This run uses the IHP SG13G2 PDK with a modified .lib file. The gates' delay, capacitance and power values were changed, so the results differ from those of the original IHP SG13G2. The other PDK files (.lef, .gds, wire RC) are unchanged.

## config.mk

```make
export PLATFORM = ihp-sg13g2
export DESIGN_NAME = prop_sequencer
export DESIGN_NICKNAME = d
export VERILOG_FILES = /design/src/rtl/bitnet_pkg.sv /design/src/rtl/lfsr16.sv /design/src/rtl/prop_sequencer.sv
export SDC_FILE = /design/constraint.sdc
export NUM_CORES = 1
export LEC_CHECK = 0
export ABC_AREA = 1
export BUFFER_PORTS_ARGS = -buffer_cell sg13g2_buf_2
export CORE_MARGIN = 17
export CORE_UTILIZATION = 35
export CTS_CLUSTER_SIZE = 8
export DETAILED_ROUTE_END_ITERATION = 6
export HOLD_SLACK_MARGIN = 0.05
export LIB_FILES = /design/modified/sg13g2_stdcell_typ_1p20V_25C.lib
export SYNTH_ARGS = -nofsm -noshare
export SYNTH_HDL_FRONTEND = slang
export SYNTH_SLANG_ARGS = --single-unit
```

## constraint.sdc

```tcl
create_clock -name clk_in -period 1.42 [get_ports clk_in]
set_clock_uncertainty 0.2 [all_clocks]
set_input_delay 0 -clock clk_in [delete_from_list [all_inputs] [get_ports clk_in]]
set_output_delay 0 -clock clk_in [all_outputs]
set_load 0.05 [all_outputs]
```

## src/rtl/bitnet_pkg.sv

```systemverilog
// Shared types and constants for the perceptron array control path.
package bitnet_pkg;

  localparam int unsigned LFSR_W = 16;

  // Galois feedback mask for x^16 + x^14 + x^13 + x^11 + 1 (right-shifting form).
  localparam logic [LFSR_W-1:0] LFSR_TAPS = 16'hB400;

  typedef enum logic [2:0] {
    IDLE = 3'd0,
    LOAD = 3'd1,
    FWD  = 3'd2,
    BWD  = 3'd3,
    DONE = 3'd4
  } seq_state_t;

  // One Galois step: shift right, fold the dropped bit back in at the taps.
  function automatic logic [LFSR_W-1:0] lfsr_next(input logic [LFSR_W-1:0] cur);
    lfsr_next = {1'b0, cur[LFSR_W-1:1]} ^ (cur[0] ? LFSR_TAPS : '0);
  endfunction

endpackage

```

## src/rtl/lfsr16.sv

```systemverilog
// 16-bit Galois LFSR that advances only when step is asserted.
module lfsr16
  import bitnet_pkg::*;
#(
  parameter logic [LFSR_W-1:0] SEED = 16'hACE1
) (
  input  logic              clk_in,
  input  logic              rst_in,
  input  logic              step,
  output logic [LFSR_W-1:0] state
);

  // Hold the seed under reset, advance one step per enable.
  always_ff @(posedge clk_in or posedge rst_in) begin
    if (rst_in) begin
      state <= SEED;
    end else if (step) begin
      state <= lfsr_next(state);
    end
  end

endmodule

```

## src/rtl/prop_sequencer.sv

```systemverilog
// Sequences sample fetch and forward/backward propagation strobes for the unit array.
module prop_sequencer
  import bitnet_pkg::*;
#(
  parameter int unsigned       DEPTH       = 4,
  parameter int unsigned       NUM_SAMPLES = 16,
  parameter logic [LFSR_W-1:0] LFSR_SEED   = 16'hACE1
) (
  input  logic clk_in,
  input  logic rst_in,
  input  logic start,
  input  logic train,
  input  logic abort,
  input  logic sample_valid,
  output logic sample_req,
  output logic fd_prop,
  output logic bk_prop,
  output logic oscillator,
  output logic busy,
  output logic done
);

  localparam int unsigned LAYER_W  = $clog2(DEPTH + 1);
  localparam int unsigned SAMPLE_W = $clog2(NUM_SAMPLES + 1);

  seq_state_t          state_q;
  seq_state_t          state_d;
  logic [LAYER_W-1:0]  layer_cnt;
  logic [SAMPLE_W-1:0] sample_cnt;
  logic                mode_train;
  logic                lfsr_step;
  logic                sample_adv;
  logic                layer_last;
  logic                sample_last;
  logic [LFSR_W-1:0]   lfsr_state;

  assign layer_last  = (layer_cnt == LAYER_W'(DEPTH - 1));
  assign sample_last = (sample_cnt == SAMPLE_W'(NUM_SAMPLES - 1));

  lfsr16 #(
    .SEED (LFSR_SEED)
  ) u_lfsr (
    .clk_in (clk_in),
    .rst_in (rst_in),
    .step   (lfsr_step),
    .state  (lfsr_state)
  );

  // The oscillator is the LFSR MSB, which only moves at a sample handshake.
  assign oscillator = lfsr_state[LFSR_W-1];

  // Next-state decode; abort overrides every transition outside IDLE.
  always_comb begin
    state_d    = state_q;
    lfsr_step  = 1'b0;
    sample_adv = 1'b0;
    case (state_q)
      IDLE: begin
        if (start) state_d = LOAD;
      end
      LOAD: begin
        if (sample_valid) begin
          state_d   = FWD;
          lfsr_step = 1'b1;
        end
      end
      FWD: begin
        if (layer_last) begin
          if (mode_train) begin
            state_d = BWD;
          end else if (sample_last) begin
            state_d = DONE;
          end else begin
            state_d    = LOAD;
            sample_adv = 1'b1;
          end
        end
      end
      BWD: begin
        if (layer_last) begin
          if (sample_last) begin
            state_d = DONE;
          end else begin
            state_d    = LOAD;
            sample_adv = 1'b1;
          end
        end
      end
      DONE: begin
        state_d = IDLE;
      end
      default: begin
        state_d = IDLE;
      end
    endcase
    if (abort && (state_q != IDLE)) begin
      state_d    = IDLE;
      lfsr_step  = 1'b0;
      sample_adv = 1'b0;
    end
  end

  // State register with outputs registered from the next-state decode.
  always_ff @(posedge clk_in or posedge rst_in) begin
    if (rst_in) begin
      state_q    <= IDLE;
      sample_req <= 1'b0;
      fd_prop    <= 1'b0;
      bk_prop    <= 1'b0;
      busy       <= 1'b0;
      done       <= 1'b0;
    end else begin
      state_q    <= state_d;
      sample_req <= (state_d == LOAD);
      fd_prop    <= (state_d == FWD);
      bk_prop    <= (state_d == BWD);
      busy       <= (state_d != IDLE);
      done       <= (state_d == DONE);
    end
  end

  // Layer/sample counters and the train-mode latch.
  always_ff @(posedge clk_in or posedge rst_in) begin
    if (rst_in) begin
      layer_cnt  <= '0;
      sample_cnt <= '0;
      mode_train <= 1'b0;
    end else begin
      if (state_q == IDLE) begin
        sample_cnt <= '0;
        mode_train <= train;
      end else if (sample_adv) begin
        sample_cnt <= sample_cnt + SAMPLE_W'(1);
      end
      if (((state_q == FWD) || (state_q == BWD)) && !layer_last && !abort) begin
        layer_cnt <= layer_cnt + LAYER_W'(1);
      end else begin
        layer_cnt <= '0;
      end
    end
  end

  // A nonzero-seeded Galois LFSR can never reach the all-zero lockup state.
  assert property (@(posedge clk_in) disable iff (rst_in) lfsr_state != '0);

endmodule

```

## ihp-sg13g2_excerpts/config.mk

```make
# Excerpt of ihp-sg13g2/config.mk
# The design's config.mk overrides what is set with ?=.
export DONT_USE_CELLS += \
sg13g2_lgcp_1 \
sg13g2_sighold \
sg13g2_slgcp_1 \
sg13g2_dfrbp_2
export IO_PLACER_V ?= Metal2
export IO_PLACER_H ?= Metal3
export CORE_MARGIN ?= 17.5
export PLACE_DENSITY ?= 0.65
export MIN_ROUTING_LAYER    ?= Metal2
export MAX_ROUTING_LAYER    ?= Metal5
```

## ihp-sg13g2_excerpts/tech.lef

```lef
# Excerpt of ihp-sg13g2/lef/sg13g2_tech.lef
LAYER Metal1
  TYPE ROUTING ;
  DIRECTION HORIZONTAL ;
  PITCH 0.42 ;
  WIDTH 0.16 ;
END Metal1
LAYER Metal2
  TYPE ROUTING ;
  DIRECTION VERTICAL ;
  PITCH 0.48 ;
  WIDTH 0.20 ;
END Metal2
LAYER Metal3
  TYPE ROUTING ;
  DIRECTION HORIZONTAL ;
  PITCH 0.42 ;
  WIDTH 0.20 ;
END Metal3
LAYER Metal4
  TYPE ROUTING ;
  DIRECTION VERTICAL ;
  PITCH 0.48 ;
  WIDTH 0.20 ;
END Metal4
LAYER Metal5
  TYPE ROUTING ;
  DIRECTION HORIZONTAL ;
  PITCH 0.42 ;
  WIDTH 0.20 ;
END Metal5
# Excerpt of ihp-sg13g2/lef/sg13g2_stdcell.lef
SITE CoreSite
  CLASS CORE ;
  SIZE 0.48 BY 3.78 ;
END CoreSite
```

## ihp-sg13g2_excerpts/setRC.tcl

```tcl
# Excerpt of ihp-sg13g2/setRC.tcl
# Resistance in kohm and capacitance in pF, per um of wire. Final timing uses extracted values instead.
set_layer_rc -layer Metal2 -resistance 2.53519E-03 -capacitance 1.69121E-04
set_layer_rc -layer Metal3 -resistance 1.54329E-03 -capacitance 1.82832E-04
set_layer_rc -layer Metal4 -resistance 6.31424E-04 -capacitance 1.66454E-04
set_layer_rc -layer Metal5 -resistance 6.84051E-04 -capacitance 8.57431E-05
set_wire_rc -signal -resistance 2.07259E-03 -capacitance 1.73072E-04
set_wire_rc -clock -resistance 2.48603E-03 -capacitance 1.44812E-04
```

## ihp-sg13g2_excerpts/modified/cells.lib

```liberty
/* Modified .lib (not the original IHP SG13G2 values) */
/* Excerpt of the modified library that the flow read. It holds, for a selection of cell families,
   the type with the most total area after synthesis of the first run. It also covers part of the
   worst setup path after synthesis of the first run. Delay tables are given for some arcs of that
   path, cut to the rows and columns near its slews and loads. The other tables are samples, cut to
   their first index points. Other cells, attributes and tables are omitted. */
/* /design/modified/sg13g2_stdcell_typ_1p20V_25C.lib (modified) */
library (sg13g2_stdcell_typ_1p20V_25C) {
  delay_model : table_lookup;
  capacitive_load_unit (1,pf);
  leakage_power_unit : "1pW";
  time_unit : "1ns";
  voltage_unit : "1V";
  nom_voltage : 1.2;
  power_lut_template (POWER_7x7ds1) {
    variable_1 : input_transition_time;
    variable_2 : total_output_net_capacitance;
  }
  lu_table_template (TIMING_DELAY_7x7ds1) {
    variable_1 : input_net_transition;
    variable_2 : total_output_net_capacitance;
  }
  power_lut_template (passive_POWER_7x1ds1) {
    variable_1 : input_transition_time;
  }
  cell (sg13g2_a21oi_1) {
    area : 9.072;
    cell_leakage_power : 75.5548;
    pin (Y) {
      direction : "output";
      function : "!((A1*A2)+B1)";
      max_capacitance : 0.3;
      timing () {
        related_pin : "A1";
        timing_sense : negative_unate;
        timing_type : combinational;
        cell_rise (TIMING_DELAY_7x7ds1) {
          index_1 ("0.0186, 0.0966");
          index_2 ("0.001, 0.0234, 0.039");
          values ( \
            "0.0614524, 0.234101, 0.352044", \
            "0.0951686, 0.276622, 0.395121" \
          );
        }
      }
    }
    pin (A1) {
      direction : "input";
      capacitance : 0.00250155;
      rise_capacitance : 0.00247831;
      fall_capacitance : 0.00252479;
    }
    pin (A2) {
      direction : "input";
      capacitance : 0.00253108;
      rise_capacitance : 0.00256953;
      fall_capacitance : 0.00249262;
    }
    pin (B1) {
      direction : "input";
      capacitance : 0.00238898;
      rise_capacitance : 0.0024475;
      fall_capacitance : 0.00233047;
    }
  }
  cell (sg13g2_and3_1) {
    area : 12.7008;
    cell_leakage_power : 108.53;
    pin (X) {
      direction : "output";
      function : "(A*B*C)";
      max_capacitance : 0.3;
      timing () {
        related_pin : "A";
        timing_sense : positive_unate;
        timing_type : combinational;
        cell_rise (TIMING_DELAY_7x7ds1) {
          index_1 ("0.0186, 0.0966, 0.174");
          index_2 ("0.001, 0.0234");
          values ( \
            "0.0836074, 0.153922", \
            "0.113181, 0.183971", \
            "0.13471, 0.206927" \
          );
        }
      }
    }
    pin (A) {
      direction : "input";
      capacitance : 0.00230751;
      rise_capacitance : 0.00230103;
      fall_capacitance : 0.00231398;
    }
    pin (B) {
      direction : "input";
      capacitance : 0.00228811;
      rise_capacitance : 0.00232644;
      fall_capacitance : 0.00224978;
    }
    pin (C) {
      direction : "input";
      capacitance : 0.00229546;
      rise_capacitance : 0.00234472;
      fall_capacitance : 0.0022462;
    }
  }
  cell (sg13g2_buf_8) {
    area : 23.5872;
    cell_leakage_power : 748.105;
    pin (X) {
      direction : "output";
      function : "A";
      max_capacitance : 2.4;
      timing () {
        related_pin : "A";
        timing_sense : positive_unate;
        timing_type : combinational;
        cell_rise (TIMING_DELAY_7x7ds1) {
          index_1 ("0.0186, 0.0966");
          index_2 ("0.001, 0.1872, 0.312");
          values ( \
            "0.0458137, 0.105543, 0.141514", \
            "0.0768164, 0.13751, 0.173359" \
          );
        }
      }
    }
    pin (A) {
      direction : "input";
      capacitance : 0.00668131;
      rise_capacitance : 0.0067929;
      fall_capacitance : 0.00656972;
    }
  }
  cell (sg13g2_dfrbpq_1) {
    area : 48.9888;
    cell_leakage_power : 418.623;
    pin (Q) {
      direction : "output";
      function : "IQ";
      max_capacitance : 0.3;
      timing () {
        related_pin : "CLK";
        timing_sense : non_unate;
        timing_type : rising_edge;
        cell_fall (TIMING_DELAY_7x7ds1) {
          index_1 ("0.0186, 0.0966, 0.174");
          index_2 ("0.0648, 0.108");
          values ( \
            "0.315902, 0.416276", \
            "0.355636, 0.455851", \
            "0.382094, 0.482306" \
          );
        }
      }
    }
    pin (CLK) {
      direction : "input";
      capacitance : 0.0025758;
      rise_capacitance : 0.0027615;
      fall_capacitance : 0.00235916;
      internal_power () {
        rise_power (passive_POWER_7x1ds1) {
          index_1 ("0.0186, 0.0966");
          values ( \
            "0.00574434, 0.00554346" \
          );
        }
      }
    }
    pin (D) {
      direction : "input";
      capacitance : 0.00132025;
      rise_capacitance : 0.00131086;
      fall_capacitance : 0.00132964;
    }
    pin (RESET_B) {
      direction : "input";
      capacitance : 0.00473059;
      rise_capacitance : 0.00473983;
      fall_capacitance : 0.00472289;
    }
    ff (IQ,IQN) {
      clear : "RESET_B'";
      clocked_on : "CLK";
      next_state : "D";
    }
  }
  cell (sg13g2_inv_1) {
    area : 5.4432;
    cell_leakage_power : 56.7029;
    pin (Y) {
      direction : "output";
      function : "!(A)";
      max_capacitance : 0.3;
      internal_power () {
        related_pin : "A";
        rise_power (POWER_7x7ds1) {
          index_1 ("0.0186, 0.0966");
          index_2 ("0.001, 0.0234, 0.039");
          values ( \
            "0.0012147, 0.00156202, 0.00155725", \
            "0.00121434, 0.00136868, 0.00143001" \
          );
        }
      }
    }
    pin (A) {
      direction : "input";
      capacitance : 0.00263805;
      rise_capacitance : 0.00268566;
      fall_capacitance : 0.00259045;
    }
  }
  cell (sg13g2_inv_2) {
    area : 7.2576;
    pin (Y) {
      direction : "output";
      function : "!(A)";
      max_capacitance : 0.6;
      timing () {
        related_pin : "A";
        timing_sense : negative_unate;
        timing_type : combinational;
        cell_fall (TIMING_DELAY_7x7ds1) {
          index_1 ("0.174, 0.3294, 0.6408");
          index_2 ("0.001, 0.0468, 0.078");
          values ( \
            "0.031792, 0.111881, 0.144753", \
            "0.0399103, 0.149388, 0.19167", \
            "0.0509093, 0.204817, 0.262245" \
          );
        }
      }
    }
    pin (A) {
      direction : "input";
      capacitance : 0.00522089;
      rise_capacitance : 0.00531429;
      fall_capacitance : 0.00512748;
    }
  }
  cell (sg13g2_mux2_1) {
    area : 18.144;
    cell_leakage_power : 169.974;
    pin (X) {
      direction : "output";
      function : "(!S*A0)+(S*A1)";
      max_capacitance : 0.3;
      timing () {
        related_pin : "A0";
        timing_sense : positive_unate;
        timing_type : combinational;
        cell_rise (TIMING_DELAY_7x7ds1) {
          index_1 ("0.0186, 0.0966");
          index_2 ("0.001, 0.0234, 0.039");
          values ( \
            "0.0793178, 0.150218, 0.194784", \
            "0.114972, 0.186207, 0.23087" \
          );
        }
      }
    }
    pin (A0) {
      direction : "input";
      capacitance : 0.00289177;
      rise_capacitance : 0.00293593;
      fall_capacitance : 0.0028476;
    }
    pin (A1) {
      direction : "input";
      capacitance : 0.00299999;
      rise_capacitance : 0.00304398;
      fall_capacitance : 0.00295601;
    }
    pin (S) {
      direction : "input";
      capacitance : 0.00525232;
      rise_capacitance : 0.00530045;
      fall_capacitance : 0.00520419;
    }
  }
  cell (sg13g2_nand2_1) {
    area : 7.2576;
    cell_leakage_power : 60.9342;
    pin (Y) {
      direction : "output";
      function : "!(A*B)";
      max_capacitance : 0.3;
    }
    pin (A) {
      direction : "input";
      capacitance : 0.00242418;
      rise_capacitance : 0.00245922;
      fall_capacitance : 0.00238914;
    }
    pin (B) {
      direction : "input";
      capacitance : 0.00250162;
      rise_capacitance : 0.00260067;
      fall_capacitance : 0.00240257;
    }
  }
  cell (sg13g2_nand2_2) {
    area : 10.8864;
    pin (Y) {
      direction : "output";
      function : "!(A*B)";
      max_capacitance : 0.6;
      timing () {
        related_pin : "A";
        timing_sense : negative_unate;
        timing_type : combinational;
        cell_rise (TIMING_DELAY_7x7ds1) {
          index_1 ("0.0186, 0.0966");
          index_2 ("0.001, 0.0468");
          values ( \
            "0.023716, 0.100564", \
            "0.0452074, 0.150048" \
          );
        }
      }
    }
    pin (A) {
      direction : "input";
      capacitance : 0.00469696;
      rise_capacitance : 0.00477474;
      fall_capacitance : 0.00461919;
    }
    pin (B) {
      direction : "input";
      capacitance : 0.00479903;
      rise_capacitance : 0.00499994;
      fall_capacitance : 0.00459812;
    }
  }
  cell (sg13g2_nor2_1) {
    area : 7.2576;
    cell_leakage_power : 73.8019;
    pin (Y) {
      direction : "output";
      function : "!(A+B)";
      max_capacitance : 0.3;
      timing () {
        related_pin : "A";
        timing_sense : negative_unate;
        timing_type : combinational;
        cell_fall (TIMING_DELAY_7x7ds1) {
          index_1 ("0.0186, 0.0966");
          index_2 ("0.001, 0.0234");
          values ( \
            "0.0223808, 0.068227", \
            "0.0457787, 0.10969" \
          );
        }
      }
      internal_power () {
        related_pin : "B";
        rise_power (POWER_7x7ds1) {
          index_1 ("0.0186, 0.0966, 0.174");
          index_2 ("0.001, 0.0234");
          values ( \
            "0.00107351, 0.00127431", \
            "0.00103342, 0.00115258", \
            "0.00110748, 0.00114194" \
          );
        }
      }
    }
    pin (A) {
      direction : "input";
      capacitance : 0.00273661;
      rise_capacitance : 0.00271096;
      fall_capacitance : 0.00276226;
    }
    pin (B) {
      direction : "input";
      capacitance : 0.00262715;
      rise_capacitance : 0.00269349;
      fall_capacitance : 0.00256081;
    }
  }
  cell (sg13g2_nor2b_1) {
    area : 9.072;
    pin (Y) {
      direction : "output";
      function : "!(A+!B_N)";
      max_capacitance : 0.3;
      timing () {
        related_pin : "B_N";
        timing_sense : positive_unate;
        timing_type : combinational;
        cell_fall (TIMING_DELAY_7x7ds1) {
          index_1 ("0.0186, 0.0966");
          index_2 ("0.001, 0.0234");
          values ( \
            "0.0524465, 0.100498", \
            "0.0821682, 0.131271" \
          );
        }
      }
    }
    pin (A) {
      direction : "input";
      capacitance : 0.00263113;
      rise_capacitance : 0.00269764;
      fall_capacitance : 0.00256462;
    }
    pin (B_N) {
      direction : "input";
      capacitance : 0.00203934;
      rise_capacitance : 0.00206652;
      fall_capacitance : 0.00201217;
    }
  }
  cell (sg13g2_nor2b_2) {
    area : 12.7008;
    pin (Y) {
      direction : "output";
      function : "!(A+!B_N)";
      max_capacitance : 0.6;
      timing () {
        related_pin : "A";
        timing_sense : negative_unate;
        timing_type : combinational;
        cell_rise (TIMING_DELAY_7x7ds1) {
          index_1 ("0.0186, 0.0966, 0.174");
          index_2 ("0.001, 0.0468");
          values ( \
            "0.0273425, 0.148557", \
            "0.0456617, 0.179996", \
            "0.0549158, 0.209882" \
          );
        }
      }
    }
    pin (A) {
      direction : "input";
      capacitance : 0.00510449;
      rise_capacitance : 0.00524518;
      fall_capacitance : 0.0049638;
    }
    pin (B_N) {
      direction : "input";
      capacitance : 0.00241242;
      rise_capacitance : 0.00245252;
      fall_capacitance : 0.00237233;
    }
  }
  cell (sg13g2_nor3_2) {
    area : 16.3296;
    pin (Y) {
      direction : "output";
      function : "!(A+B+C)";
      max_capacitance : 0.6;
      timing () {
        related_pin : "B";
        timing_sense : negative_unate;
        timing_type : combinational;
        cell_rise (TIMING_DELAY_7x7ds1) {
          index_1 ("0.0966, 0.174, 0.3294");
          index_2 ("0.001, 0.0468, 0.078");
          values ( \
            "0.0794268, 0.265654, 0.388289", \
            "0.0923864, 0.288961, 0.41183", \
            "0.108417, 0.333462, 0.459337" \
          );
        }
      }
    }
    pin (A) {
      direction : "input";
      capacitance : 0.00518372;
      rise_capacitance : 0.00512452;
      fall_capacitance : 0.00524292;
    }
    pin (B) {
      direction : "input";
      capacitance : 0.00517662;
      rise_capacitance : 0.00517513;
      fall_capacitance : 0.0051781;
    }
    pin (C) {
      direction : "input";
      capacitance : 0.00501466;
      rise_capacitance : 0.00516884;
      fall_capacitance : 0.00486049;
    }
  }
  cell (sg13g2_o21ai_1) {
    area : 9.072;
    cell_leakage_power : 82.316;
    pin (Y) {
      direction : "output";
      function : "!((A1+A2)*B1)";
      max_capacitance : 0.3;
      timing () {
        related_pin : "A1";
        timing_sense : negative_unate;
        timing_type : combinational;
        cell_rise (TIMING_DELAY_7x7ds1) {
          index_1 ("0.0186, 0.0966");
          index_2 ("0.001, 0.0234");
          values ( \
            "0.0942465, 0.315314", \
            "0.134441, 0.361005" \
          );
        }
      }
    }
    pin (A1) {
      direction : "input";
      capacitance : 0.00310183;
      rise_capacitance : 0.00318705;
      fall_capacitance : 0.00301661;
    }
    pin (A2) {
      direction : "input";
      capacitance : 0.00307335;
      rise_capacitance : 0.00324534;
      fall_capacitance : 0.00290137;
    }
    pin (B1) {
      direction : "input";
      capacitance : 0.00295286;
      rise_capacitance : 0.00303565;
      fall_capacitance : 0.00287007;
    }
  }
  cell (sg13g2_xnor2_1) {
    area : 14.5152;
    cell_leakage_power : 153.866;
    pin (Y) {
      direction : "output";
      function : "!(A^B)";
      max_capacitance : 0.3;
      timing () {
        related_pin : "A";
        timing_sense : non_unate;
        timing_type : combinational;
        cell_rise (TIMING_DELAY_7x7ds1) {
          index_1 ("0.0186, 0.0966");
          index_2 ("0.001, 0.0234, 0.039");
          values ( \
            "0.0478686, 0.164045, 0.243185", \
            "0.0721053, 0.192353, 0.271814" \
          );
        }
      }
    }
    pin (A) {
      direction : "input";
      capacitance : 0.00635262;
      rise_capacitance : 0.00639013;
      fall_capacitance : 0.00631512;
    }
    pin (B) {
      direction : "input";
      capacitance : 0.00574979;
      rise_capacitance : 0.00577386;
      fall_capacitance : 0.00572572;
    }
  }
}
```

(results with the modified .lib)
# [Cells and area after synthesis of the first run, for the excerpt's cell types]
[synth_cells_by_type] cell="dfrbpq_1" n=32 area_um2=1567.6
[synth_cells_by_type] cell="nor2_1" n=34 area_um2=246.8
[synth_cells_by_type] cell="inv_1" n=22 area_um2=119.8
[synth_cells_by_type] cell="a21oi_1" n=13 area_um2=117.9
[synth_cells_by_type] cell="mux2_1" n=4 area_um2=72.6
[synth_cells_by_type] cell="nand2_1" n=10 area_um2=72.6
[synth_cells_by_type] cell="nand2_2" n=6 area_um2=65.3
[synth_cells_by_type] cell="nor2b_1" n=7 area_um2=63.5
[synth_cells_by_type] cell="xnor2_1" n=3 area_um2=43.5
[synth_cells_by_type] cell="o21ai_1" n=4 area_um2=36.3
[synth_cells_by_type] cell="nor3_2" n=2 area_um2=32.7
[synth_cells_by_type] cell="buf_8" n=1 area_um2=23.6
[synth_cells_by_type] cell="and3_1" n=1 area_um2=12.7
[synth_cells_by_type] cell="nor2b_2" n=1 area_um2=12.7
[synth_cells_by_type] cell="inv_2" n=1 area_um2=7.3
[synth_cells_by_type] cell="types not in the excerpt (9)" n=17 area_um2=176.0
[synth_cells_by_type] cell="all cells" n=158 area_um2=2670.8

# [Cell delays on the worst setup path before layout of the first run]
# OpenSTA, ideal clock, no wires.
[synth_launch] path_kind="register to register" launch_clock_arrival_ns=0.0000
[synth_path_arcs] cell="dfrbpq_1" pins="CLK -> Q" edge_in_out="rise -> fall" input_slew_ns=0.0000 load_cap_pF=0.0657 arc_delay_ns=0.3084 out_arrival_ns=0.3084
[synth_path_arcs] cell="nor3_2" pins="B -> Y" edge_in_out="fall -> rise" input_slew_ns=0.2148 load_cap_pF=0.0242 arc_delay_ns=0.2000 out_arrival_ns=0.5085
[synth_path_arcs] cell="inv_2" pins="A -> Y" edge_in_out="rise -> fall" input_slew_ns=0.1783 load_cap_pF=0.0102 arc_delay_ns=0.0483 out_arrival_ns=0.5568
[synth_path_arcs] cell="nor2b_2" pins="A -> Y" edge_in_out="fall -> rise" input_slew_ns=0.0350 load_cap_pF=0.0027 arc_delay_ns=0.0358 out_arrival_ns=0.5926
[synth_path_arcs] cell="nor2_1" pins="A -> Y" edge_in_out="rise -> fall" input_slew_ns=0.0290 load_cap_pF=0.0020 arc_delay_ns=0.0277 out_arrival_ns=0.6203
[synth_path_arcs] cell="nor2b_1" pins="B_N -> Y" edge_in_out="fall -> fall" input_slew_ns=0.0287 load_cap_pF=0.0046 arc_delay_ns=0.0641 out_arrival_ns=0.6844
[synth_path_arcs] cell="nand2_2" pins="A -> Y" edge_in_out="fall -> rise" input_slew_ns=0.0257 load_cap_pF=0.0075 arc_delay_ns=0.0369 out_arrival_ns=0.7213
[synth_path_arcs] cell="nand2_2" pins="A -> Y" edge_in_out="rise -> fall" input_slew_ns=0.0400 load_cap_pF=0.0101 arc_delay_ns=0.0634 out_arrival_ns=0.7846
[synth_path_arcs] cell="nor2_1" pins="B -> Y" edge_in_out="fall -> rise" input_slew_ns=0.0530 load_cap_pF=0.0013 arc_delay_ns=0.0422 out_arrival_ns=0.8269
[synth_path_end] arrival_time_ns=0.8269 required_ns=1.0941 slack_ns=0.2672

(results with the modified .lib)
==> reports/results.md, run 1 <==
| Parameter | Reported |
|---|---|
| Tap cell count | 0 |
| Syn_nets | 164 |
| Overall die area | 14700 um2 |
| Library cell occupying the most area in the post-synthesis netlist | sg13g2_dfrbpq_1 |
| Average cell area after synthesis | 16.9 um2 |
| Initial antenna violation count | 0 |
| Number of core rows | 22 |
| Max-cap check violation count | 0 |
| Peak supply drop | 0.00713 V |
| Pins over their fanout limit | 0 |
| Signed area change from the synthesized netlist to the final layout | 12.6% |
| Category of the most critical setup path | flip-flop to flip-flop |
| Final layout net count | 198 |
| Final Core Density | 41.6% |
| Drt pass-1 iters | 4 |
| Routed wire per std cell | 18.4 um |
| Critical path endpoint category | flip-flop |
| Cell at the slowest stage of the critical path | sg13g2_dfrbpq_1 |
| Count of clock tree sinks | 32 |
| Share of the clock period used by the worst path after layout | 83.8% |
| Area share of the leading cell type in the synthesized netlist | 58.7% |
| Cells resized by post-CTS repair | 0 |
| Slew at the pin closest to its max-slew limit | 171 ps |
| Antenna diodes | 0 |
| HPWL after DPL | 2680 um |
| Final wirelength | 3500 um |
| DRT iter0 DRCs | 65 |
| First-pass GRT wire length | 5800 um |
| GRT Util Overall | 3.82% |
| Ratio of cells with drive above 1 in the final layout | 18.4% |
| H-tree depth | 3 |
| Gate count of the mapped netlist | 158 |
| Initial core utilization | 37.0% |
| Final Max Slew Viols | 0 |
| Power density cells | 588 nW/um2 |
| Via count of the first global-routing pass | 1050 |
| Netlist area before placement | 2670 um2 |
| Largest cells by area after synthesis | sg13g2_dfrbpq_1, sg13g2_nor2_1, sg13g2_inv_1, sg13g2_a21oi_1, sg13g2_mux2_1 |
| Core area | 7220 um2 |
| Fill cells | 441 |
| Number of vias per cell after detailed routing | 5.34 |
| Yosys warns | 1 |
| Post-synthesis sequential element count | 32 |
| Commonest cells after routing, fill and taps aside | sg13g2_nor2_1, sg13g2_dfrbpq_1, sg13g2_inv_1 |
| Achievable clock frequency | 840 MHz |
| Worst slew slack as a fraction of its limit | 93.2% |
| Unrepaired setup endpoints after global routing | false |
| Status | complete, no violations |
| Input/output buffers | 11 |
| Clock transition at the register clock pins on the worst setup and hold paths after CTS | 30 ps |
| Hold crit path type | flip-flop to flip-flop |
| Placed Instance Area | 2800 um2 |
| Most common cell after layout, fill and taps aside | sg13g2_nor2_1 |
| Maximum number of pins on one net before global-route repair | 9 |
| Part of the Yosys area used for sequential elements | 58.7% |
| Floorplan die height | 121 um |
| Most common flop cell mapped by yosys | sg13g2_dfrbpq_1 |
| Crit Path Max Fanout | 7 |
| Final Hold Fails | 0 |
| Post-route cell area | 3010 um2 |
| Cts bufs inserted | 9 |
| Cell leakage power | 276 nW |
| Total DRC errors in the routed layout | 0 |
| Cells along the critical path | nor2_1 -> nand3_1 -> nor2_1 -> buf_1 -> buf_1 -> nand2_1 -> o21ai_1 |
| CP peak stage delay | 220 ps |
| Final critical-path required period | 1190 ps |
| CTS root buffer | sg13g2_buf_4 |
| Count of pins on the block boundary | 12 |
| Clock Tree Buf Depth | 2 |
| Final-layout setup total negative slack | 0 ps |
| Clock Latency Late Sink | 170 ps |
| Library cells used by synthesis | 24 |
| Final setup violation count | 0 |
| Remaining number of nets flagged by the antenna check after routing | 0 |
| Routability congestion estimate | 0.455 |
| Crit path arrival time | 1020 ps |
| Number of vias in the routed layout | 1015 |
| Die width | 121 um |
| GRT Residual Overflow | 0 |
| Startpoint types | flip-flop |
| Required time of the critical path | 1250 ps |
| CTS tree | built |
## final cells by class
class	count	area, um2	share of cell area, %
timing repair buffer	27	261	8.69
inverter	23	127	4.22
sequential	32	1570	52.1
clock buffer	9	131	4.34
multi-input combinational	99	922	30.6
## power by group
group / total, mW / switching [mW] / internal [mW]
registers: 0.968 / 0.109 / 0.859
clock network: 0.304 / 0.184 / 0.120
logic: 0.496 / 0.350 / 0.147
total: 1.77 / 0.643 / 1.13
## through the flow
step	power [mW]	std cells	setup slack [ps]	hold WS, ps
finish	1.77	190	230	81.4
global route	1.93	190	100	107
CTS	1.80	190	234	84.3
detailed placement	1.48	176	252	3.69
global placement	1.48	176	294	3.67
floorplan	1.33	158	267	-92.9
## cell families (layout without fill, tap and decap cells)
family	Yosys count	count (layout)	synth area share (%)
compound gates	17	17	5.77
xor+xnor	4	4	2.17
buf+inv	27	59	6.79
flops	32	32	58.7
mux	4	4	2.72
simple gates	74	74	23.8
## cell usage after synthesis (3+ instances only)
cell type,count
sg13g2_o21ai_1,4
sg13g2_dfrbpq_1,32
sg13g2_xnor2_1,3
sg13g2_nor2_1,34
sg13g2_nor2b_1,7
sg13g2_nand2_2,6
sg13g2_a21oi_1,13
sg13g2_nor3_1,4
sg13g2_inv_1,22
sg13g2_nor2_2,5
sg13g2_nand2_1,10
sg13g2_mux2_1,4
## sequential cells by signal (all words and copies together), names as in the netlist
signal        flops
sample_cnt        5
layer_cnt         3
bk_prop           1
mode_train        1
u_lfsr.state     16
fd_prop           1
done              1
state_q           2
busy              1
sample_req        1
## worst max-delay path, delay by kind of cell, from the launching register on
family / cells / cell delay, ps
buffers and inverters: 2 / 250
and+or+nand+nor: 4 / 320
AOI/OAI and AO/OA: 1 / 60
DFF: 1 / 220
## layer usage
metal | share of wire [%] | global-route usage, % | wire length (um)
Metal2 | 54 | 9.43 | 1870
Metal4 | 1.2 | 0 | 43
Metal3 | 45 | 6.20 | 1580
Metal5 | 0 | 0 | 0
## worst paths after layout
kind	depth (start not counted)	from	slack [ps]	endpoint
min in group asynchronous	3	rst_in	180	bk_prop
hold / removal	1	layer_cnt[0]	80	layer_cnt[0]
max in group asynchronous	5	rst_in	510	sample_cnt[0]
setup reg to reg	7	done	230	u_lfsr.state[3]
setup / recovery	7	done	230	u_lfsr.state[3]
hold reg to reg	1	layer_cnt[0]	80	layer_cnt[0]
## timing repair
action | CTS | global route
setup buffers | 0 | 0
setup endpoints to repair | 0 | 0
hold buffers | 5 | 0
hold endpoints to repair | 34 | 0
No activity file was read; power rests on OpenSTA's default activity.
==> inputs of run 2 (changes only) <==
--- a/config.mk
+++ b/config.mk
@@ -5,7 +5,7 @@
 export SDC_FILE = /design/constraint.sdc
 export NUM_CORES = 1
 export LEC_CHECK = 0
-export ABC_AREA = 1
+export ABC_AREA = 0
 export BUFFER_PORTS_ARGS = -buffer_cell sg13g2_buf_2
 export CORE_MARGIN = 17
 export CORE_UTILIZATION = 35
==> constraint.sdc (replaced) <==
create_clock -name clk_in -period 1.1 [get_ports clk_in]
set_clock_uncertainty 0.2 [all_clocks]
set_input_delay 0 -clock clk_in [delete_from_list [all_inputs] [get_ports clk_in]]
set_output_delay 0 -clock clk_in [all_outputs]
set_load 0.05 [all_outputs]
(results with the modified .lib)
==> reports/results.md, run 2 <==
| Parameter | Reported | Change |
|---|---|---|
| Final critical-path required period | 1250 ps | +64.1 ps |
| Most common flop cell mapped by yosys | sg13g2_dfrbpq_1 |  |
| Input/output buffers | 11 | unchanged |
| Post-synthesis sequential element count | 32 | unchanged |
| Part of the Yosys area used for sequential elements | 61.5% | +2.8 points |
| Unrepaired setup endpoints after global routing | true |  |
| Gate count of the mapped netlist | 127 | -20% |
| Drt pass-1 iters | 4 | unchanged |
| Clock Tree Buf Depth | 2 | unchanged |
| Initial antenna violation count | 0 | unchanged |
| Status | finished with violations |  |
| Average cell area after synthesis | 20.1 um2 | +19% |
| Maximum number of pins on one net before global-route repair | 9 | unchanged |
| Cts bufs inserted | 9 | unchanged |
| Netlist area before placement | 2550 um2 | -4.6% |
| Library cell occupying the most area in the post-synthesis netlist | sg13g2_dfrbpq_1 |  |
| Die width | 119 um | -1.7% |
| Registers with the highest flip-flop counts | u_lfsr.state: 16 flops, sample_cnt: 5 flops, layer_cnt: 3 flops |  |
| Antenna diodes | 0 | unchanged |
| HPWL after DPL | 3250 um | +21% |
| Violated checks | negative setup slack |  |
| Final Hold Fails | 0 | unchanged |
| Register with the highest flop count | u_lfsr.state |  |
| Int Power | 1.57 mW | +39% |
| Yosys warns | 1 | unchanged |
| Power density cells | 682 nW/um2 | +16% |
| Setup WS post-layout | -155 ps | -384 ps |
| Family with the most delay on the worst path | simple AND/OR/NAND/NOR gates |  |
| Multi-input logic area | 994 um2 | +7.9% |
| Buffers & Inverters on Critical Path | 2 | unchanged |
| Multiplexer area fraction after synthesis | 6.41% | +3.7 points |
| Tap cell count | 0 | unchanged |
| H-tree depth | 3 | unchanged |
| Total DRC errors in the routed layout | 0 | unchanged |
| Via count of the first global-routing pass | 1184 | +13% |
| CTS root buffer | sg13g2_buf_4 |  |
| Achievable clock frequency | 797 MHz | -5.1% |
| Hold crit path type | flip-flop to flip-flop |  |
| Startpoint types | flip-flop |  |
| Clock Power Share | 18.6% | +1.4 points |
| Core area | 7070 um2 | -2.2% |
| Floorplan die height | 119 um | -1.7% |
| Cell at the slowest stage of the critical path | sg13g2_a221oi_1 |  |
| Share of the clock period used by the worst path after layout | 114% | +30 points |
| Compound-gate portion of the synthesized area | 8.11% | +2.3 points |
| Required time of the critical path | 950 ps | -300 ps |
| First-pass GRT wire length | 7660 um | +32% |
| Hold WS | 98.7 ps | +17.3 ps |
| Crit Path Max Fanout | 2 | -5 |
| Slew at the pin closest to its max-slew limit | 179 ps | +8.81 ps |
| CP peak stage delay | 190 ps | -30 ps |
| Overall die area | 14200 um2 | -3.3% |
| Combinational family with the most area after synthesis | simple AND/OR/NAND/NOR gates |  |
| CTS tree | built |  |
| Final Max Slew Viols | 0 | unchanged |
| Commonest cells after routing, fill and taps aside | sg13g2_buf_1, sg13g2_dfrbpq_1, sg13g2_buf_2 |  |
| GRT Util Overall | 5.02% | +1.2 points |
| Number of vias per cell after detailed routing | 5.63 | +5.3% |
| Post-Layout Cell Count | 216 | +14% |
| DRT iter0 DRCs | 112 | +72% |
| Switching part of the total power | 36.5% | +0.15 points |
| Final wirelength | 5050 um | +44% |
| Max reg flops | 16 | unchanged |
| Area share of the leading cell type in the synthesized netlist | 61.5% | +2.8 points |
| Register cell area after layout | 1570 um2 | +0.35% |
| Final layout net count | 217 | +9.6% |
| Clock Latency Late Sink | 170 ps | about the same |
| Peak supply drop | 0.00270 V | -62% |
| Sum of internal, switching and leakage power | 2.47 mW | +40% |
| Cells along the critical path | nand3b_1 -> or3_1 -> a221oi_1 -> buf_2 -> buf_1 -> and4_1 |  |
| GRT Residual Overflow | 0 | unchanged |
| Final setup violation count | 27 | +27 |
| Syn_nets | 133 | -19% |
| Critical path endpoint category | flip-flop |  |
| Leading cell type by number of instances after synthesis | sg13g2_dfrbpq_1 |  |
| Routability congestion estimate | 0.468 | +2.8% |
| Largest cells by area after synthesis | sg13g2_dfrbpq_1, sg13g2_mux2_1, sg13g2_a21oi_1, sg13g2_nor2_1, sg13g2_xnor2_1 |  |
| Total instance count after detailed placement | 178 | +1.1% |
| Share of total power in sequential cells | 50.4% | -4.3 points |
| Number of vias in the routed layout | 1215 | +20% |
| Fraction of the mapped netlist area in simple logic gates | 17.9% | -6.0 points |
| Fill cells | 400 | -9.3% |
| Signed area change from the synthesized netlist to the final layout | 41.9% |  |
| Crit path arrival time | 1100 ps | +80 ps |
| Number of core rows | 22 | unchanged |
| Most numerous cell types in the synthesized netlist | sg13g2_dfrbpq_1, sg13g2_nor2_1, sg13g2_a21oi_1 |  |
| Ratio of cells with drive above 1 in the final layout | 32.4% | +14 points |
| Count of clock tree sinks | 32 | unchanged |
| Logic gate share of total power | 31.0% | +2.9 points |
| Initial core utilization | 36.1% | -0.89 points |
| Routed wire per std cell | 23.4 um | +27% |
| Net switching power figure | 0.900 mW | +40% |
| Category of the most critical setup path | flip-flop to flip-flop |  |
| Count of pins on the block boundary | 12 | unchanged |
| Worst slew slack as a fraction of its limit | 92.8% | -0.35 points |
| Most common cell after layout, fill and taps aside | sg13g2_buf_1 |  |
| Pins over their fanout limit | 0 | unchanged |
| Remaining number of nets flagged by the antenna check after routing | 0 | unchanged |
| Clock transition at the register clock pins on the worst setup and hold paths after CTS | 30 ps | about the same |
| Cell leakage power | 239 nW | -14% |
| Library cells used by synthesis | 24 | unchanged |
| Max-cap check violation count | 0 | unchanged |
| Parity-gate share of the synthesized area counting xor and xnor cells | 2.28% | +0.10 points |
[run 2: changes by cell type after synthesis, moves of 3 or more]
cell | before | now
sg13g2_inv_1 | 22 | 6
sg13g2_and2_1 | 0 | 3
sg13g2_nand2_2 | 6 | 0
sg13g2_nand3b_1 | 0 | 3
sg13g2_nor2_1 | 34 | 17
sg13g2_or3_1 | 0 | 3
sg13g2_nand2_1 | 10 | 6
sg13g2_nor2_2 | 5 | 1
sg13g2_a221oi_1 | 0 | 3
sg13g2_mux2_1 | 4 | 9
sg13g2_nor2b_1 | 7 | 2
[run 2: metal layers]
metal	wire length [um]	vias to the layer above	global-route usage (%)	part of all wire (%)
Metal3	1800	40	6.69	36
Metal2	2980	533	13.9	59
Metal5	0	-	0	0
Metal4	262	0	0.401	5.2
Metal1	-	642	-	-
[run 2: power by group through the flow]
| stage | clock (mW) | combinational, mW | sequential [mW] |
|---|---|---|---|
| after floorplan | 0 | 0.339 | 1.24 |
| after global placement | 0 | 0.559 | 1.21 |
| after detailed placement | 0 | 0.580 | 1.22 |
| after CTS | 0.477 | 0.673 | 1.23 |
| after global routing | 0.525 | 0.838 | 1.28 |
| final | 0.459 | 0.764 | 1.25 |
[run 2: repair_timing]
item / in CTS / in global routing
endpoints found under the setup margin: 25 / 29
pin swaps: 15 / 5
resized for setup: 35 / 18
setup buffers: 10 / 9
hold buffers: 4 / 0
endpoints found under the hold margin: 16 / 0
[run 2: cell type report]
cell class	instances	area share, %
flip-flops and latches	32	43.5
multi-input cells	83	27.5
repair buffers	79	23.1
clock buffers	16	5.02
inverters	6	0.903
[run 2: kinds of logic (layout without fill, tap and decap cells)]
family / count (synthesis) / count (layout)
AO/OA/AOI/OAI: 21 / 21
XOR/XNOR: 4 / 4
buffers and inverters: 12 / 101
flip-flops: 32 / 32
multiplexers: 9 / 9
AND/OR/NAND/NOR: 49 / 49
[run 2: per-stage QoR]
stage / worst slack [ps] / TNS, ps / utilization [%] / area [um2]
2_1_floorplan: -210 / -1810 / - / 2610
3_3_place_gp: -107 / -1440 / 41.7 / 2940
3_5_place_dp: -156 / -1810 / 41.7 / 2940
4_1_cts: -123 / -1630 / 48.8 / 3450
5_1_grt: -238 / -3720 / 51.2 / 3620
6_report: -155 / -2290 / 51.2 / 3620
[run 2: path summary, 6_finish.rpt]
| path | from | to | slack (ps) | cells past startpoint |
|---|---|---|---|---|
| setup reg to reg | sample_cnt[4] | fd_prop | -150 | 6 |
| max in group asynchronous | rst_in | sample_cnt[1] | 250 | 4 |
| hold / removal | u_lfsr.state[1] | u_lfsr.state[0] | 100 | 1 |
| min in group asynchronous | rst_in | layer_cnt[2] | 220 | 3 |
| hold reg to reg | u_lfsr.state[1] | u_lfsr.state[0] | 100 | 1 |
| setup / recovery | sample_cnt[4] | fd_prop | -150 | 6 |
==> inputs of run 3 (changes only) <==
--- a/config.mk
+++ b/config.mk
@@ -15,4 +15,5 @@
 export LIB_FILES = /design/modified/sg13g2_stdcell_typ_1p20V_25C.lib
 export SYNTH_ARGS = -nofsm -noshare
 export SYNTH_HDL_FRONTEND = slang
+export SYNTH_HIERARCHICAL = 1
 export SYNTH_SLANG_ARGS = --single-unit
(results with the modified .lib)
==> reports/results.md, run 3 <==
| Parameter | Reported | Change |
|---|---|---|
| Status | finished with violations |  |
| Violated checks | negative setup slack |  |
| Final layout net count | 213 | -1.8% |
| Die width | 121 um | +1.5% |
| GRT Util Overall | 4.28% | -0.74 points |
| Routability congestion estimate | 0.436 | -6.9% |
| Buffers & Inverters on Critical Path | 3 | +1 |
| Post-Layout Cell Count | 212 | -1.9% |
| Signed area change from the synthesized netlist to the final layout | 34.4% |  |
| Ratio of cells with drive above 1 in the final layout | 30.2% | -2.2 points |
| Antenna diodes | 0 | unchanged |
| Peak supply drop | 0.00367 V | +36% |
| Number of vias per cell after detailed routing | 5.66 | +0.55% |
| Netlist area before placement | 2660 um2 | +4.3% |
| Max reg flops | 16 | unchanged |
| Family with the most delay on the worst path | simple AND/OR/NAND/NOR gates |  |
| Final wirelength | 4350 um | -14% |
| Input/output buffers | 11 | unchanged |
| Clock Latency Late Sink | 170 ps | about the same |
| Achievable clock frequency | 801 MHz | +0.48% |
| Yosys warns | 4 | +3 |
| Power density cells | 667 nW/um2 | -2.2% |
| Most common cell after layout, fill and taps aside | sg13g2_buf_1 |  |
| Share of the clock period used by the worst path after layout | 114% | -0.55 points |
| Syn_nets | 134 | +0.75% |
| Worst slew slack as a fraction of its limit | 93.9% | +1.0 points |
| Max-cap check violation count | 0 | unchanged |
| First-pass GRT wire length | 6800 um | -11% |
| Critical path endpoint category | flip-flop |  |
| Routed wire per std cell | 20.5 um | -12% |
| Via count of the first global-routing pass | 1195 | +0.93% |
| Average cell area after synthesis | 20.8 um2 | +3.5% |
| Clock transition at the register clock pins on the worst setup and hold paths after CTS | 30 ps | about the same |
| CTS tree | built |  |
| Category of the most critical setup path | flip-flop to flip-flop |  |
| GRT Residual Overflow | 0 | unchanged |
| Fill cells | 404 | +1.0% |
| Remaining number of nets flagged by the antenna check after routing | 0 | unchanged |
| Cell leakage power | 248 nW | +4.1% |
| Hold crit path type | flip-flop to flip-flop |  |
| H-tree depth | 3 | unchanged |
| Maximum number of pins on one net before global-route repair | 9 | unchanged |
| Setup WS post-layout | -149 ps | +6.01 ps |
| Cts bufs inserted | 9 | unchanged |
| Gate count of the mapped netlist | 128 | +0.79% |
| CP peak stage delay | 200 ps | about the same |
| Cells along the critical path | nand3b_1 -> buf_2 -> buf_1 -> nor4_2 -> buf_1 -> nand3b_1 -> mux2_1 |  |
| Drt pass-1 iters | 4 | unchanged |
| DRT iter0 DRCs | 44 | -61% |
| Count of pins on the block boundary | 12 | unchanged |
| Commonest cells after routing, fill and taps aside | sg13g2_buf_1, sg13g2_dfrbpq_1, sg13g2_buf_2 |  |
| Crit Path Max Fanout | 5 | +3 |
| Floorplan die height | 121 um | +1.5% |
| Number of vias in the routed layout | 1199 | -1.3% |
| Crit path arrival time | 1090 ps | about the same |
| Final Max Slew Viols | 0 | unchanged |
| Unrepaired setup endpoints after global routing | true |  |
| Startpoint types | flip-flop |  |
| Total DRC errors in the routed layout | 0 | unchanged |
| Final setup violation count | 16 | -41% |
| Core area | 7190 um2 | +1.7% |
| Required time of the critical path | 940 ps | about the same |
| Initial antenna violation count | 0 | unchanged |
| Count of clock tree sinks | 32 | unchanged |
| Registers with the highest flip-flop counts | u_lfsr/state: 16 flops, sample_cnt: 5 flops, layer_cnt: 3 flops |  |
| Register with the highest flop count | u_lfsr/state |  |
| Hold WS | 104 ps | +4.91 ps |
| Slew at the pin closest to its max-slew limit | 154 ps | -25.7 ps |
| HPWL after DPL | 2860 um | -12% |
| Total instance count after detailed placement | 173 | -2.8% |
| Pins over their fanout limit | 0 | unchanged |
| Initial core utilization | 37.0% | +0.91 points |
| Number of core rows | 22 | unchanged |
| CTS root buffer | sg13g2_buf_4 |  |
| Final critical-path required period | 1250 ps | -6.01 ps |
| Overall die area | 14700 um2 | +3.0% |
| Clock Tree Buf Depth | 2 | unchanged |
| Cell at the slowest stage of the critical path | sg13g2_dfrbpq_1 |  |
| Tap cell count | 0 | unchanged |
| Final Hold Fails | 0 | unchanged |
run 3: final cells by class:
class,instances,area (um2),area share (%)
Clock buffer,16,181,5.08
Timing Repair Buffer,73,773,21.6
Multi-Input combinational cell,84,1010,28.2
Inverter,7,38.1,1.07
Sequential cell,32,1570,44.0
run 3: path summary, 6_finish.rpt:
path | depth (start not counted) | slack (ps) | startpoint | to
min in group asynchronous | 3 | 200 | rst_in | layer_cnt[2]
max reg2reg | 7 | -150 | layer_cnt[1] | sample_cnt[1]
min reg2reg | 1 | 100 | u_lfsr/state[1] | u_lfsr/state[0]
min | 1 | 100 | u_lfsr/state[1] | u_lfsr/state[0]
max | 7 | -150 | layer_cnt[1] | sample_cnt[1]
max in group asynchronous | 4 | 260 | rst_in | u_lfsr/state[11]
run 3: timing repair:
item / 4_1_cts / 5_1_grt
endpoints found under the hold margin: 40 / 8
setup buffers: 6 / 10
gates resized for setup: 7 / 28
pin swaps: 5 / 5
hold buffers: 6 / 2
setup endpoints to repair: 17 / 27
run 3: metal layers:
layer | share of wire [%] | wire (um) | track usage, %
Metal4 | 1.7 | 72 | 0
Metal5 | 0 | 0 | 0
Metal2 | 57 | 2460 | 11.3
Metal3 | 42 | 1820 | 6.42
run 3: power by group:
part / total (mW) / internal, mW / switching [mW]
combinational: 0.709 / 0.261 / 0.448
sequential: 1.23 / 1.08 / 0.142
clock: 0.449 / 0.193 / 0.256
run 3: metrics by stage:
step / TNS, ps / total power [mW] / cell area (um2) / setup slack (ps) / utilization [%]
2_1_floorplan: -761 / 1.62 / 2670 / -148 / -
3_3_place_gp: -355 / 1.78 / 2920 / -62.0 / 40.7
3_5_place_dp: -461 / 1.80 / 2920 / -74.3 / 40.7
4_1_cts: -371 / 2.30 / 3270 / -71.0 / 45.6
5_1_grt: -2470 / 2.58 / 3570 / -212 / 49.7
6_report: -1210 / 2.38 / 3570 / -149 / 49.7
